<file path="src/rtl/sc_shifter_sequencer.sv">
// One-hot position shifter with a post-move cooldown window.
// States: OFF (no position), IDLE (accepting moves), HOLD (cooldown counting down).
module sc_shifter_sequencer #(
  parameter int SHIFTER_DATAWIDTH  = 4,
  parameter int SHIFTER_HOLDCYCLES = 8,
  parameter int SHIFTER_INITPOS    = 1
) (
  input  logic                         SC_SHIFTER_SEQUENCER_CLOCK_50,
  input  logic                         SC_SHIFTER_SEQUENCER_RESET_InLow,
  input  logic                         SC_SHIFTER_SEQUENCER_start_In,
  input  logic                         SC_SHIFTER_SEQUENCER_left_In,
  input  logic                         SC_SHIFTER_SEQUENCER_right_In,
  output logic [SHIFTER_DATAWIDTH-1:0] SC_SHIFTER_SEQUENCER_data_OutBUS,
  output logic                         SC_SHIFTER_SEQUENCER_dir_Out,
  output logic                         SC_SHIFTER_SEQUENCER_shift_Out,
  output logic                         SC_SHIFTER_SEQUENCER_blocked_Out,
  output logic                         SC_SHIFTER_SEQUENCER_busy_Out
);

  localparam int W = SHIFTER_DATAWIDTH;
  localparam logic [W-1:0] INIT_VEC  = {{(W-1){1'b0}}, 1'b1} << SHIFTER_INITPOS;
  localparam logic [7:0]   HOLD_LOAD = 8'(SHIFTER_HOLDCYCLES - 1);

  typedef enum logic [1:0] {
    ST_OFF  = 2'd0,
    ST_IDLE = 2'd1,
    ST_HOLD = 2'd2
  } state_t;

  state_t         state_q, state_d;
  logic [W-1:0]   data_q, data_d;
  logic           dir_q, dir_d;
  logic           shift_q, shift_d;
  logic           blocked_q, blocked_d;
  logic [7:0]     cnt_q, cnt_d;

  logic           req_left, req_right;

  // Only an unambiguous single-direction request counts as a move.
  assign req_left  = SC_SHIFTER_SEQUENCER_left_In  & ~SC_SHIFTER_SEQUENCER_right_In;
  assign req_right = SC_SHIFTER_SEQUENCER_right_In & ~SC_SHIFTER_SEQUENCER_left_In;

  always_comb begin
    state_d   = state_q;
    data_d    = data_q;
    dir_d     = dir_q;
    shift_d   = 1'b0;
    blocked_d = 1'b0;
    cnt_d     = cnt_q;

    if (SC_SHIFTER_SEQUENCER_start_In) begin
      state_d = ST_IDLE;
      data_d  = INIT_VEC;
      cnt_d   = '0;
    end else begin
      case (state_q)
        ST_OFF: begin
          data_d = '0;
        end
        ST_IDLE: begin
          if (req_left) begin
            if (data_q[W-1]) begin
              blocked_d = 1'b1;
            end else begin
              data_d  = data_q << 1;
              dir_d   = 1'b1;
              shift_d = 1'b1;
              cnt_d   = HOLD_LOAD;
              state_d = ST_HOLD;
            end
          end else if (req_right) begin
            if (data_q[0]) begin
              blocked_d = 1'b1;
            end else begin
              data_d  = data_q >> 1;
              dir_d   = 1'b0;
              shift_d = 1'b1;
              cnt_d   = HOLD_LOAD;
              state_d = ST_HOLD;
            end
          end
        end
        ST_HOLD: begin
          // Leave on the edge that sees zero, so a move at edge k frees edge k+HOLDCYCLES+1.
          if (cnt_q == 8'd0) begin
            state_d = ST_IDLE;
          end else begin
            cnt_d = cnt_q - 8'd1;
          end
        end
        default: begin
          state_d = ST_OFF;
          data_d  = '0;
          cnt_d   = '0;
        end
      endcase
    end
  end

  always_ff @(posedge SC_SHIFTER_SEQUENCER_CLOCK_50) begin
    if (!SC_SHIFTER_SEQUENCER_RESET_InLow) begin
      state_q   <= ST_OFF;
      data_q    <= '0;
      dir_q     <= 1'b0;
      shift_q   <= 1'b0;
      blocked_q <= 1'b0;
      cnt_q     <= '0;
    end else begin
      state_q   <= state_d;
      data_q    <= data_d;
      dir_q     <= dir_d;
      shift_q   <= shift_d;
      blocked_q <= blocked_d;
      cnt_q     <= cnt_d;
    end
  end

  assign SC_SHIFTER_SEQUENCER_data_OutBUS  = data_q;
  assign SC_SHIFTER_SEQUENCER_dir_Out      = dir_q;
  assign SC_SHIFTER_SEQUENCER_shift_Out    = shift_q;
  assign SC_SHIFTER_SEQUENCER_blocked_Out  = blocked_q;
  assign SC_SHIFTER_SEQUENCER_busy_Out     = (state_q == ST_HOLD);

endmodule

</file>
<file path="config.mk">
export PLATFORM = ihp-sg13g2
export DESIGN_NAME = sc_shifter_sequencer
export DESIGN_NICKNAME = d
export VERILOG_FILES = /design/src/rtl/sc_shifter_sequencer.sv
export SDC_FILE = /design/constraint.sdc
export NUM_CORES = 1
export LEC_CHECK = 0
export BUFFER_PORTS_ARGS = -buffer_cell sg13g2_buf_4
export CAP_MARGIN = 10
export CORE_MARGIN = 20
export CORE_UTILIZATION = 40
export CTS_BUF_LIST = sg13g2_buf_2 sg13g2_buf_4 sg13g2_buf_8
export CTS_CLUSTER_SIZE = 6
export DETAILED_ROUTE_END_ITERATION = 12
export PLACE_DENSITY = 0.64
export SYNTH_ARGS = -nofsm -noshare
export SYNTH_HDL_FRONTEND = slang
export SYNTH_SLANG_ARGS = --single-unit
</file>
<file path="constraint.sdc">
create_clock -name SC_SHIFTER_SEQUENCER_CLOCK_50 -period 3.11 [get_ports SC_SHIFTER_SEQUENCER_CLOCK_50]
set_input_delay 0.4665 -clock SC_SHIFTER_SEQUENCER_CLOCK_50 [delete_from_list [all_inputs] [get_ports SC_SHIFTER_SEQUENCER_CLOCK_50]]
set_output_delay 0.4665 -clock SC_SHIFTER_SEQUENCER_CLOCK_50 [all_outputs]
set_load 0.05 [all_outputs]
</file>
==> run summary, run 1 <==
Outcome -> finished, final reports clean
Final Max Tran Viols -> 0
Vias in the first global route -> 925
MaxCap Viol Count -> 0
Setup bufs post-CTS -> 0
Worst hold path class -> register to register
I/O pin total -> 13
I/O Buffers -> 12
Root buffer cell -> buf_2
VDD IR max -> 0.00130 V
Bufs on Longest Clock Path -> 2
Clk_skew -> 11.2 ps
Share of cells above drive strength 1 -> 0.140
Final count of hold timing violations -> 0
1st-iter DRT viols -> 69
RSZ-0062 raised after global routing -> false
WS Path Type -> register to primary output
Clk pwr share -> 0.206
Main synth FF type -> dfrbpq_1
Clock sinks -> 17
Worst rel slew slack -> 0.863
Fmax -> 0.667 GHz
PwrDens -> 207 mW/mm²
Hold buffer count at CTS -> 0
Nets -> 161
Worst setup EP type -> primary output
Mapped Cells -> 121
Cells resized by post-CTS repair -> 0
Die height -> 108 µm
DR DRC count -> 0
Detail Route Antenna Nets -> 0
Initial antenna violation count -> 0
Hold slack -> 314 ps
CTS tree -> built
Reg clk slew, reported paths -> 60 ps
Dpl hpwl -> 2340 µm
Drt first pass iters -> 4
Total length of routed wires -> 3090 µm
# rows -> 17
Core footprint -> 0.00432 mm²
Via Count -> 930
Yosys synthesis warning count -> 1
Crit share post-route -> 0.482
P_leak -> 0.143 µW
Overall power after layout -> 439 µW
Seq/Total Area, Yosys -> 0.455
Most frequent cells in the layout -> a21oi_1, dfrbpq_1, tiehi
Average wire per standard cell -> 19.7 µm
Largest net degree at the start of global routing -> 9
Tapcell count -> 0
Crit path DAT -> 1030 ps
Initial Util -> 0.424
CP Launch Type -> register
Switching share of total power -> 0.201
Number of synthesized register bits -> 17
Vias/cell -> 5.92
Max-fanout violation count -> 0
Sequential power share -> 0.690
Worst-Skew Late Latency -> 200 ps
Final WS setup -> 1610 ps
Synth area leader -> dfrbpq_1
Layout Area Growth over Synthesis -> 15.8%
Grt ovf -> 0
Synth Cell Area -> 0.00183 mm²
P_int -> 351 µW
Sw power -> 88.5 µW
First-pass GRT wire length -> 5340 µm
Gp weighted congestion -> 0.464
Die ar. -> 0.0116 mm²
Die width -> 108 µm
Syn avg cell area -> 15.1 µm²
Synth area leaders -> dfrbpq_1, a21oi_1, nor3_1
Yosys top cell area share -> 0.455
N_diodes -> 0
CTS Buf Count -> 5
Worst-path maximum fanout -> 8
Worst-Margin Slew -> 344 ps
Setup TNS Final -> 0 ps
Final setup fails -> 0
CTS HTree Levels -> 2
Combinational share of power -> 0.104
Netlist cell types -> 29
Setup slack at placement -> 1520 ps
Commonest non-fill, non-tap cell in the layout -> a21oi_1
Minimum clock period -> 1500 ps
Global Route Usage Sum -> 0.0433
CP Data Required Time -> 2640 ps
Number of fill cells in the layout -> 269
-- path summary, 6_finish.rpt --
| kind | slack (ps) | to | startpoint | cells past startpoint |
|---|---|---|---|---|
| worst max-delay path | 1610 | SC_SHIFTER_SEQUENCER_busy_Out | state_q[0] | 5 |
| worst min-delay path | 310 | SC_SHIFTER_SEQUENCER_data_OutBUS[2] | state_q[0] | 2 |
| worst max register to register | 1710 | cnt_q[6] | state_q[0] | 7 |
| worst min register to register | 310 | SC_SHIFTER_SEQUENCER_data_OutBUS[2] | state_q[0] | 2 |
-- final cells by class --
type,instances,area [µm²],area share
Clock buffer,5,45.4,0.0214
Clock inverter,3,16.3,0.00771
Inverter,9,50.8,0.0240
Multi-Input combinational cell,89,838,0.396
Sequential cell,17,833,0.393
Tie cell,17,123,0.0583
Timing Repair Buffer,17,210,0.0994
-- cells in the mapped netlist, types with 2 or more instances --
library cell and instances:
nor4_1 3, nand2_1 6, inv_1 8, nand2b_1 3, dfrbpq_1 17, a22oi_1 3, a21oi_1 18, or4_1 2
nor2_2 2, nand3_1 6, nor3_1 11, nand4_1 2, a221oi_1 2, nor2_1 12, o21ai_1 10, nor2b_1 3
-- critical path: stages (launching register included) --
cell and delay (ps):
dfrbpq_1 190, buf_1 150, inv_2 80, nand2_1 140, inv_1 120, buf_4 160
-- cells by family (layout without fill, tap and decap cells) --
logic type,count (synthesis),in the layout,synth area share
and+or+nand+nor,55,55,0.279
other,1,17,0.00397
DFF,17,17,0.455
AOI/OAI and AO/OA,34,34,0.180
buffers and inverters,14,34,0.0823
-- flip-flops by register name, indices dropped and copies added (netlist names) --
signal	cells
cnt_q	8
SC_SHIFTER_SEQUENCER_data_OutBUS	4
SC_SHIFTER_SEQUENCER_shift_Out	1
SC_SHIFTER_SEQUENCER_dir_Out	1
state_q	2
SC_SHIFTER_SEQUENCER_blocked_Out	1
-- layer usage --
| metal | vias up | wire length [µm] | global-route usage |
|---|---|---|---|
| Metal5 | - | 0 | 0 |
| Metal4 | 0 | 69 | 0 |
| Metal3 | 18 | 1390 | 0.0648 |
| Metal2 | 418 | 1640 | 0.115 |
| Metal1 | 494 | - | - |
-- power by group through the flow --
stage	combinational [µW]	sequential, µW	clock, µW
2_1_floorplan	32.6	311	0
3_3_place_gp	44.5	308	0
3_5_place_dp	44.8	308	0
4_1_cts	45.0	303	94.4
5_1_grt	50.8	303	105
6_report	45.5	303	90.4
-- stage by stage --
step           std cells  utilization  cell area [µm²]
6_report             157        0.490             2120
4_1_cts              157        0.490             2120
2_1_floorplan        137            -             1950
3_3_place_gp         149        0.476             2060
5_1_grt              157        0.490             2120
3_5_place_dp         149        0.476             2060
Power figures use the tool's default switching activity.
==> run 2, diff against run 1 <==
clock period = 1.5 ns   (was 3.11 ns; I/O delays follow)
==> run 2 against run 1 <==
Wire length increased by 2.2%. Sequential cell count unchanged. Final cell count increased by 1.3%. Cell area grew 0.77%. Critical endpoint unchanged. Combinational power increased by 110%. Critical path depth is the same. Via count up 1.3%.
==> run summary, run 2 (synthesis results as in run 1) <==
Outcome -> finished, final reports clean
Minimum clock period -> 1360 ps
Worst rel slew slack -> 0.854 (-0.00851)
Metal3 Wirelength -> 1400 µm (+0.65%)
Largest net degree at the start of global routing -> 9 (unchanged)
CP Data Required Time -> 1270 ps (-1370 ps)
Share of cells above drive strength 1 -> 0.145 (+0.00453)
Crit share post-route -> 0.906
Gp weighted congestion -> 0.468 (+0.95%)
Crit path DAT -> 1130 ps (+100 ps)
Reg clk slew, reported paths -> 60 ps (about the same)
Dpl hpwl -> 2440 µm (+4.0%)
# rows -> 17 (unchanged)
Setup bufs post-CTS -> 0 (unchanged)
Vias/cell -> 5.92 (about the same)
Average wire per standard cell -> 19.9 µm (+0.91%)
Metal2 wire length -> 1670 µm (+1.8%)
Worst r2r src -> SC_SHIFTER_SEQUENCER_data_OutBUS[3]
Tapcell count -> 0 (unchanged)
Bufs on Longest Clock Path -> 2 (unchanged)
RSZ-0062 raised after global routing -> false
P_leak -> 0.141 µW (-1.7%)
PwrDens -> 425 mW/mm² (+110%)
MaxCap Viol Count -> 0 (unchanged)
Worst setup EP type -> primary output
Most frequent cells in the layout -> a21oi_1, dfrbpq_1, tiehi
Most flops, register -> cnt_q
VDD IR max -> 0.00340 V (+160%)
Hold path start -> SC_SHIFTER_SEQUENCER_RESET_InLow
Via Count -> 942 (+1.3%)
WL Metal4 -> 97 µm (+41%)
I/O Buffers -> 12 (unchanged)
WS Path Type -> register to primary output
1st-iter DRT viols -> 62 (-10%)
Die height -> 108 µm (unchanged)
I/O pin total -> 13 (unchanged)
Layout Area Growth over Synthesis -> 16.7%
Root buffer cell -> buf_2
First-pass GRT wire length -> 5430 µm (+1.7%)
Core footprint -> 0.00432 mm² (unchanged)
Hold Path Depth -> 3 (+1)
R2r setup slk -> 220 ps (-1490 ps)
Crit-path cells -> inv_2 > nand2_1 > inv_1 > buf_1 > buf_4
Hold buffer count at CTS -> 0 (unchanged)
Worst setup path startpoint -> state_q[0]
Drt first pass iters -> 4 (unchanged)
Detail Route Antenna Nets -> 0 (unchanged)
CTS Buf Count -> 5 (unchanged)
Die width -> 108 µm (unchanged)
CP max stage delay -> 220 ps (+30 ps)
Grt ovf -> 0 (unchanged)
Final setup fails -> 0 (unchanged)
CP Launch Type -> register
Worst-Skew Late Latency -> 190 ps (about the same)
Worst-path maximum fanout -> 7 (-1)
Final Max Tran Viols -> 0 (unchanged)
Worst-Margin Slew -> 365 ps (+21.3 ps)
Cells resized by post-CTS repair -> 0 (unchanged)
N_diodes -> 0 (unchanged)
Post-route cell area -> 0.00213 mm² (+0.77%)
Fmax -> 0.736 GHz
Setup TNS Final -> 0 ps (unchanged)
CTS tree -> built
Worst R2R Path Depth -> 6 (-1)
Die ar. -> 0.0116 mm² (unchanged)
Nets -> 163 (+1.2%)
Commonest non-fill, non-tap cell in the layout -> a21oi_1
Worst hold path class -> primary input to register
DR DRC count -> 0 (unchanged)
Clk_skew -> 11.4 ps (+0.147 ps)
Global Route Usage Sum -> 0.0436 (+0.000279)
Initial Util -> 0.424 (unchanged)
CTS HTree Levels -> 2 (unchanged)
Placed instance area -> 0.00207 mm² (+0.79%)
Top Metal Used -> Metal4
Final count of hold timing violations -> 0 (unchanged)
Vias in the first global route -> 943 (+1.9%)
Overall power after layout -> 908 µW (+110%)
Max-fanout violation count -> 0 (unchanged)
Hold worst-path end -> state_q[0]
Number of flip-flops in the largest register -> 8 (unchanged)
Initial antenna violation count -> 0 (unchanged)
Total length of routed wires -> 3160 µm (+2.2%)
R2r endpoint -> cnt_q[0]
Clock sinks -> 17 (unchanged)
Slowest-stage cell, CP -> dfrbpq_1
==> run 2: cell count changes in the layout (fill, tap and decap cells not counted), sizes merged <==
cell	change
buf	+2
==> run 2: report_power, final <==
group	switching (µW)	internal [µW]	total (µW)
Clock	109	72.3	182
Combinational	62.2	33.5	95.7
Sequential	7.95	622	630
==> run 2: worst max path at each step <==
stage / end
after detailed placement: cnt_q[0]
after floorplan: cnt_q[0]
after global routing: SC_SHIFTER_SEQUENCER_busy_Out
final: SC_SHIFTER_SEQUENCER_busy_Out
after global placement: cnt_q[6]
after CTS: SC_SHIFTER_SEQUENCER_busy_Out
==> run 2: area by class of cell <==
type                            instances  area [µm²]
Fill cell                             274        2180
Multi-Input combinational cell         89         838
Sequential cell                        17         833
Timing Repair Buffer                   19         227
Tie cell                               17         123
Inverter                                9        50.8
Clock buffer                            5        45.4
Clock inverter                          3        16.3
==> run 2: critical path: cells and delay by family (launching register included) <==
kind / cells / cell delay [ps]
buffers and inverters: 4 / 580
DFF: 1 / 220
and+or+nand+nor: 1 / 140
==> run 2: through the flow <==
stage          cells  setup slack, ps  hold slack (ps)   util
2_1_floorplan    137              381              285      -
3_3_place_gp     151              256              308  0.480
3_5_place_dp     151              186              302  0.480
4_1_cts          159              107              205  0.494
5_1_grt          159             3.20              204  0.494
6_report         159              141              213  0.494
==> run 2: layer usage <==
| layer | vias to the layer above | track usage |
|---|---|---|
| Metal5 | - | 0 |
| Metal1 | 497 | - |
| Metal4 | 0 | 0 |
| Metal2 | 418 | 0.107 |
| Metal3 | 27 | 0.0712 |
==> run 3, diff against run 2 <==
clock period = 1.3 ns   (was 1.5 ns; I/O delays follow)
==> run 3 against run 2 <==
Register-to-register slack worse by 40 ps. Sequential share of layout area down 0.39 points. Utilization increased by 0.50 points. Count of clock-buffer cells in the layout unchanged. Sequential cell count did not move. Die area stayed put. Critical path type unchanged. Via count rose by 2.9%. Final cell count rose by 1.9%. Setup slack improved by 10 ps. Clock power up 14%. Combinational power grew 18%.
==> run summary, run 3 (synthesis results as in run 1) <==
Outcome -> finished, final reports clean
Placed instance area -> 0.00209 mm² (+1.1%)
PwrDens -> 486 mW/mm² (+14%)
Bufs on Longest Clock Path -> 2 (unchanged)
Hold buffer count at CTS -> 0 (unchanged)
Vias/cell -> 5.98 (+0.96%)
First-pass GRT wire length -> 5770 µm (+6.2%)
Final Max Tran Viols -> 0 (unchanged)
Worst-path maximum fanout -> 7 (unchanged)
Worst setup path startpoint -> state_q[0]
Initial antenna violation count -> 0 (unchanged)
Minimum clock period -> 1150 ps
Placed cells -> 154 (+2.0%)
Hold worst-path end -> state_q[0]
CP Data Required Time -> 1110 ps (-160 ps)
Initial Util -> 0.424 (unchanged)
Commonest non-fill, non-tap cell in the layout -> a21oi_1
Fmax -> 0.871 GHz
Die height -> 108 µm (unchanged)
CP Launch Type -> register
Number of flip-flops in the largest register -> 8 (unchanged)
Share of cells above drive strength 1 -> 0.142 (-0.00268)
R2r endpoint -> cnt_q[6]
Worst R2R Path Depth -> 6 (unchanged)
Clock sinks -> 17 (unchanged)
CP top delay family -> buffers and inverters
CTS Buf Count -> 5 (unchanged)
Non-Filler Instances -> 162 (+1.9%)
CP max stage delay -> 230 ps (about the same)
I/O Buffers -> 12 (unchanged)
Post-route cell area -> 0.00216 mm² (+1.0%)
CTS tree -> built
Dpl hpwl -> 2540 µm (+4.3%)
Worst hold path class -> primary input to register
Most flops, register -> cnt_q
Layout Area Growth over Synthesis -> 17.9%
R2r setup slk -> 180 ps (-40 ps)
Worst setup EP type -> primary output
Hold Path Depth -> 3 (unchanged)
P_leak -> 0.141 µW (about the same)
Post-layout util -> 0.499 (+0.00504)
N_diodes -> 0 (unchanged)
Largest net degree at the start of global routing -> 9 (unchanged)
VDD IR max -> 0.00292 V (-14%)
Final setup fails -> 0 (unchanged)
Crit-path cells -> inv_2 > nand2_1 > inv_1 > buf_2 > buf_4
WL Metal4 -> 134 µm (+38%)
Via Count -> 969 (+2.9%)
Final count of hold timing violations -> 0 (unchanged)
Core footprint -> 0.00432 mm² (unchanged)
Register area -> 833 µm² (unchanged)
WS Path Type -> register to primary output
Reg clk slew, reported paths -> 50 ps (about the same)
DR DRC count -> 0 (unchanged)
Clk_skew -> 10.5 ps (-0.826 ps)
Top Metal Used -> Metal4
Crit path DAT -> 950 ps (-180 ps)
Most frequent cells in the layout -> a21oi_1, dfrbpq_1, tiehi
MaxCap Viol Count -> 0 (unchanged)
Cells resized by post-CTS repair -> 0 (unchanged)
Worst-Skew Late Latency -> 200 ps (about the same)
# rows -> 17 (unchanged)
Drt first pass iters -> 4 (unchanged)
Metal2 wire length -> 1760 µm (+5.3%)
Root buffer cell -> buf_2
Nets -> 166 (+1.8%)
Average wire per standard cell -> 20.2 µm (+1.6%)
Gp weighted congestion -> 0.468 (about the same)
Critical path buffers and inverters -> 4 (unchanged)
Metal3 Wirelength -> 1380 µm (-1.1%)
Number of fill cells in the layout -> 267 (-2.6%)
Worst rel slew slack -> 0.906 (+0.0516)
Hold path start -> SC_SHIFTER_SEQUENCER_RESET_InLow
Die ar. -> 0.0116 mm² (unchanged)
Worst-Margin Slew -> 236 ps (-129 ps)
Tapcell count -> 0 (unchanged)
Worst r2r src -> SC_SHIFTER_SEQUENCER_data_OutBUS[0]
Global Route Usage Sum -> 0.0464 (+0.00288)
Detail Route Antenna Nets -> 0 (unchanged)
1st-iter DRT viols -> 63 (+1.6%)
Die width -> 108 µm (unchanged)
Total length of routed wires -> 3270 µm (+3.5%)
Max-fanout violation count -> 0 (unchanged)
Vias in the first global route -> 990 (+5.0%)
I/O pin total -> 13 (unchanged)
Area of the multi-input gates -> 838 µm² (unchanged)
Slowest-stage cell, CP -> dfrbpq_1
CTS HTree Levels -> 2 (unchanged)
Setup TNS Final -> 0 ps (unchanged)
Crit share post-route -> 0.883
RSZ-0062 raised after global routing -> false
Grt ovf -> 0 (unchanged)
Setup bufs post-CTS -> 0 (unchanged)
## run 3: cell types whose count changed in the layout (fill, tap and decap cells not counted)
cell,previous run,this run
buf_1,6,9
## run 3: how the worst max path moves through the flow
stage                                    end  slack [ps]  depth (start not counted)
2_1_floorplan                       cnt_q[0]         180                          6
3_3_place_gp                        cnt_q[6]         210                          7
3_5_place_dp                        cnt_q[6]         210                          6
4_1_cts        SC_SHIFTER_SEQUENCER_busy_Out         140                          5
5_1_grt        SC_SHIFTER_SEQUENCER_busy_Out          40                          5
6_report       SC_SHIFTER_SEQUENCER_busy_Out         150                          5
## run 3: final cells by class
class / instances / share of cell area
inverter: 9 / 0.0236
timing repair buffer: 22 / 0.115
clock buffer: 5 / 0.0210
tie: 17 / 0.0572
multi-input combinational: 89 / 0.389
clock inverter: 3 / 0.00758
sequential: 17 / 0.386
## run 3: per-layer routing
metal	track usage	vias to the layer above
Metal2	0.120	430
Metal4	0	0
Metal3	0.0719	33
Metal1	-	506
Metal5	0	-
## run 3: report_power, final
part	internal [µW]	total [µW]	switching, µW
sequential	719	728	9.36
combinational	39.7	113	73.0
clock	83.3	207	123
total	842	1050	206
## run 3: stage by stage
| stage | total power (µW) | hold slack, ps | setup WS (ps) |
|---|---|---|---|
| after floorplan | 823 | 285 | 181 |
| after global placement | 847 | 307 | 208 |
| after detailed placement | 850 | 314 | 210 |
| after CTS | 1050 | 172 | 144 |
| after global routing | 1090 | 158 | 40.9 |
| final | 1050 | 177 | 151 |
## run 3: worst min-delay path: stages
cell	delay (ps)
buf_4	60
inv_1	50
a21oi_1	30
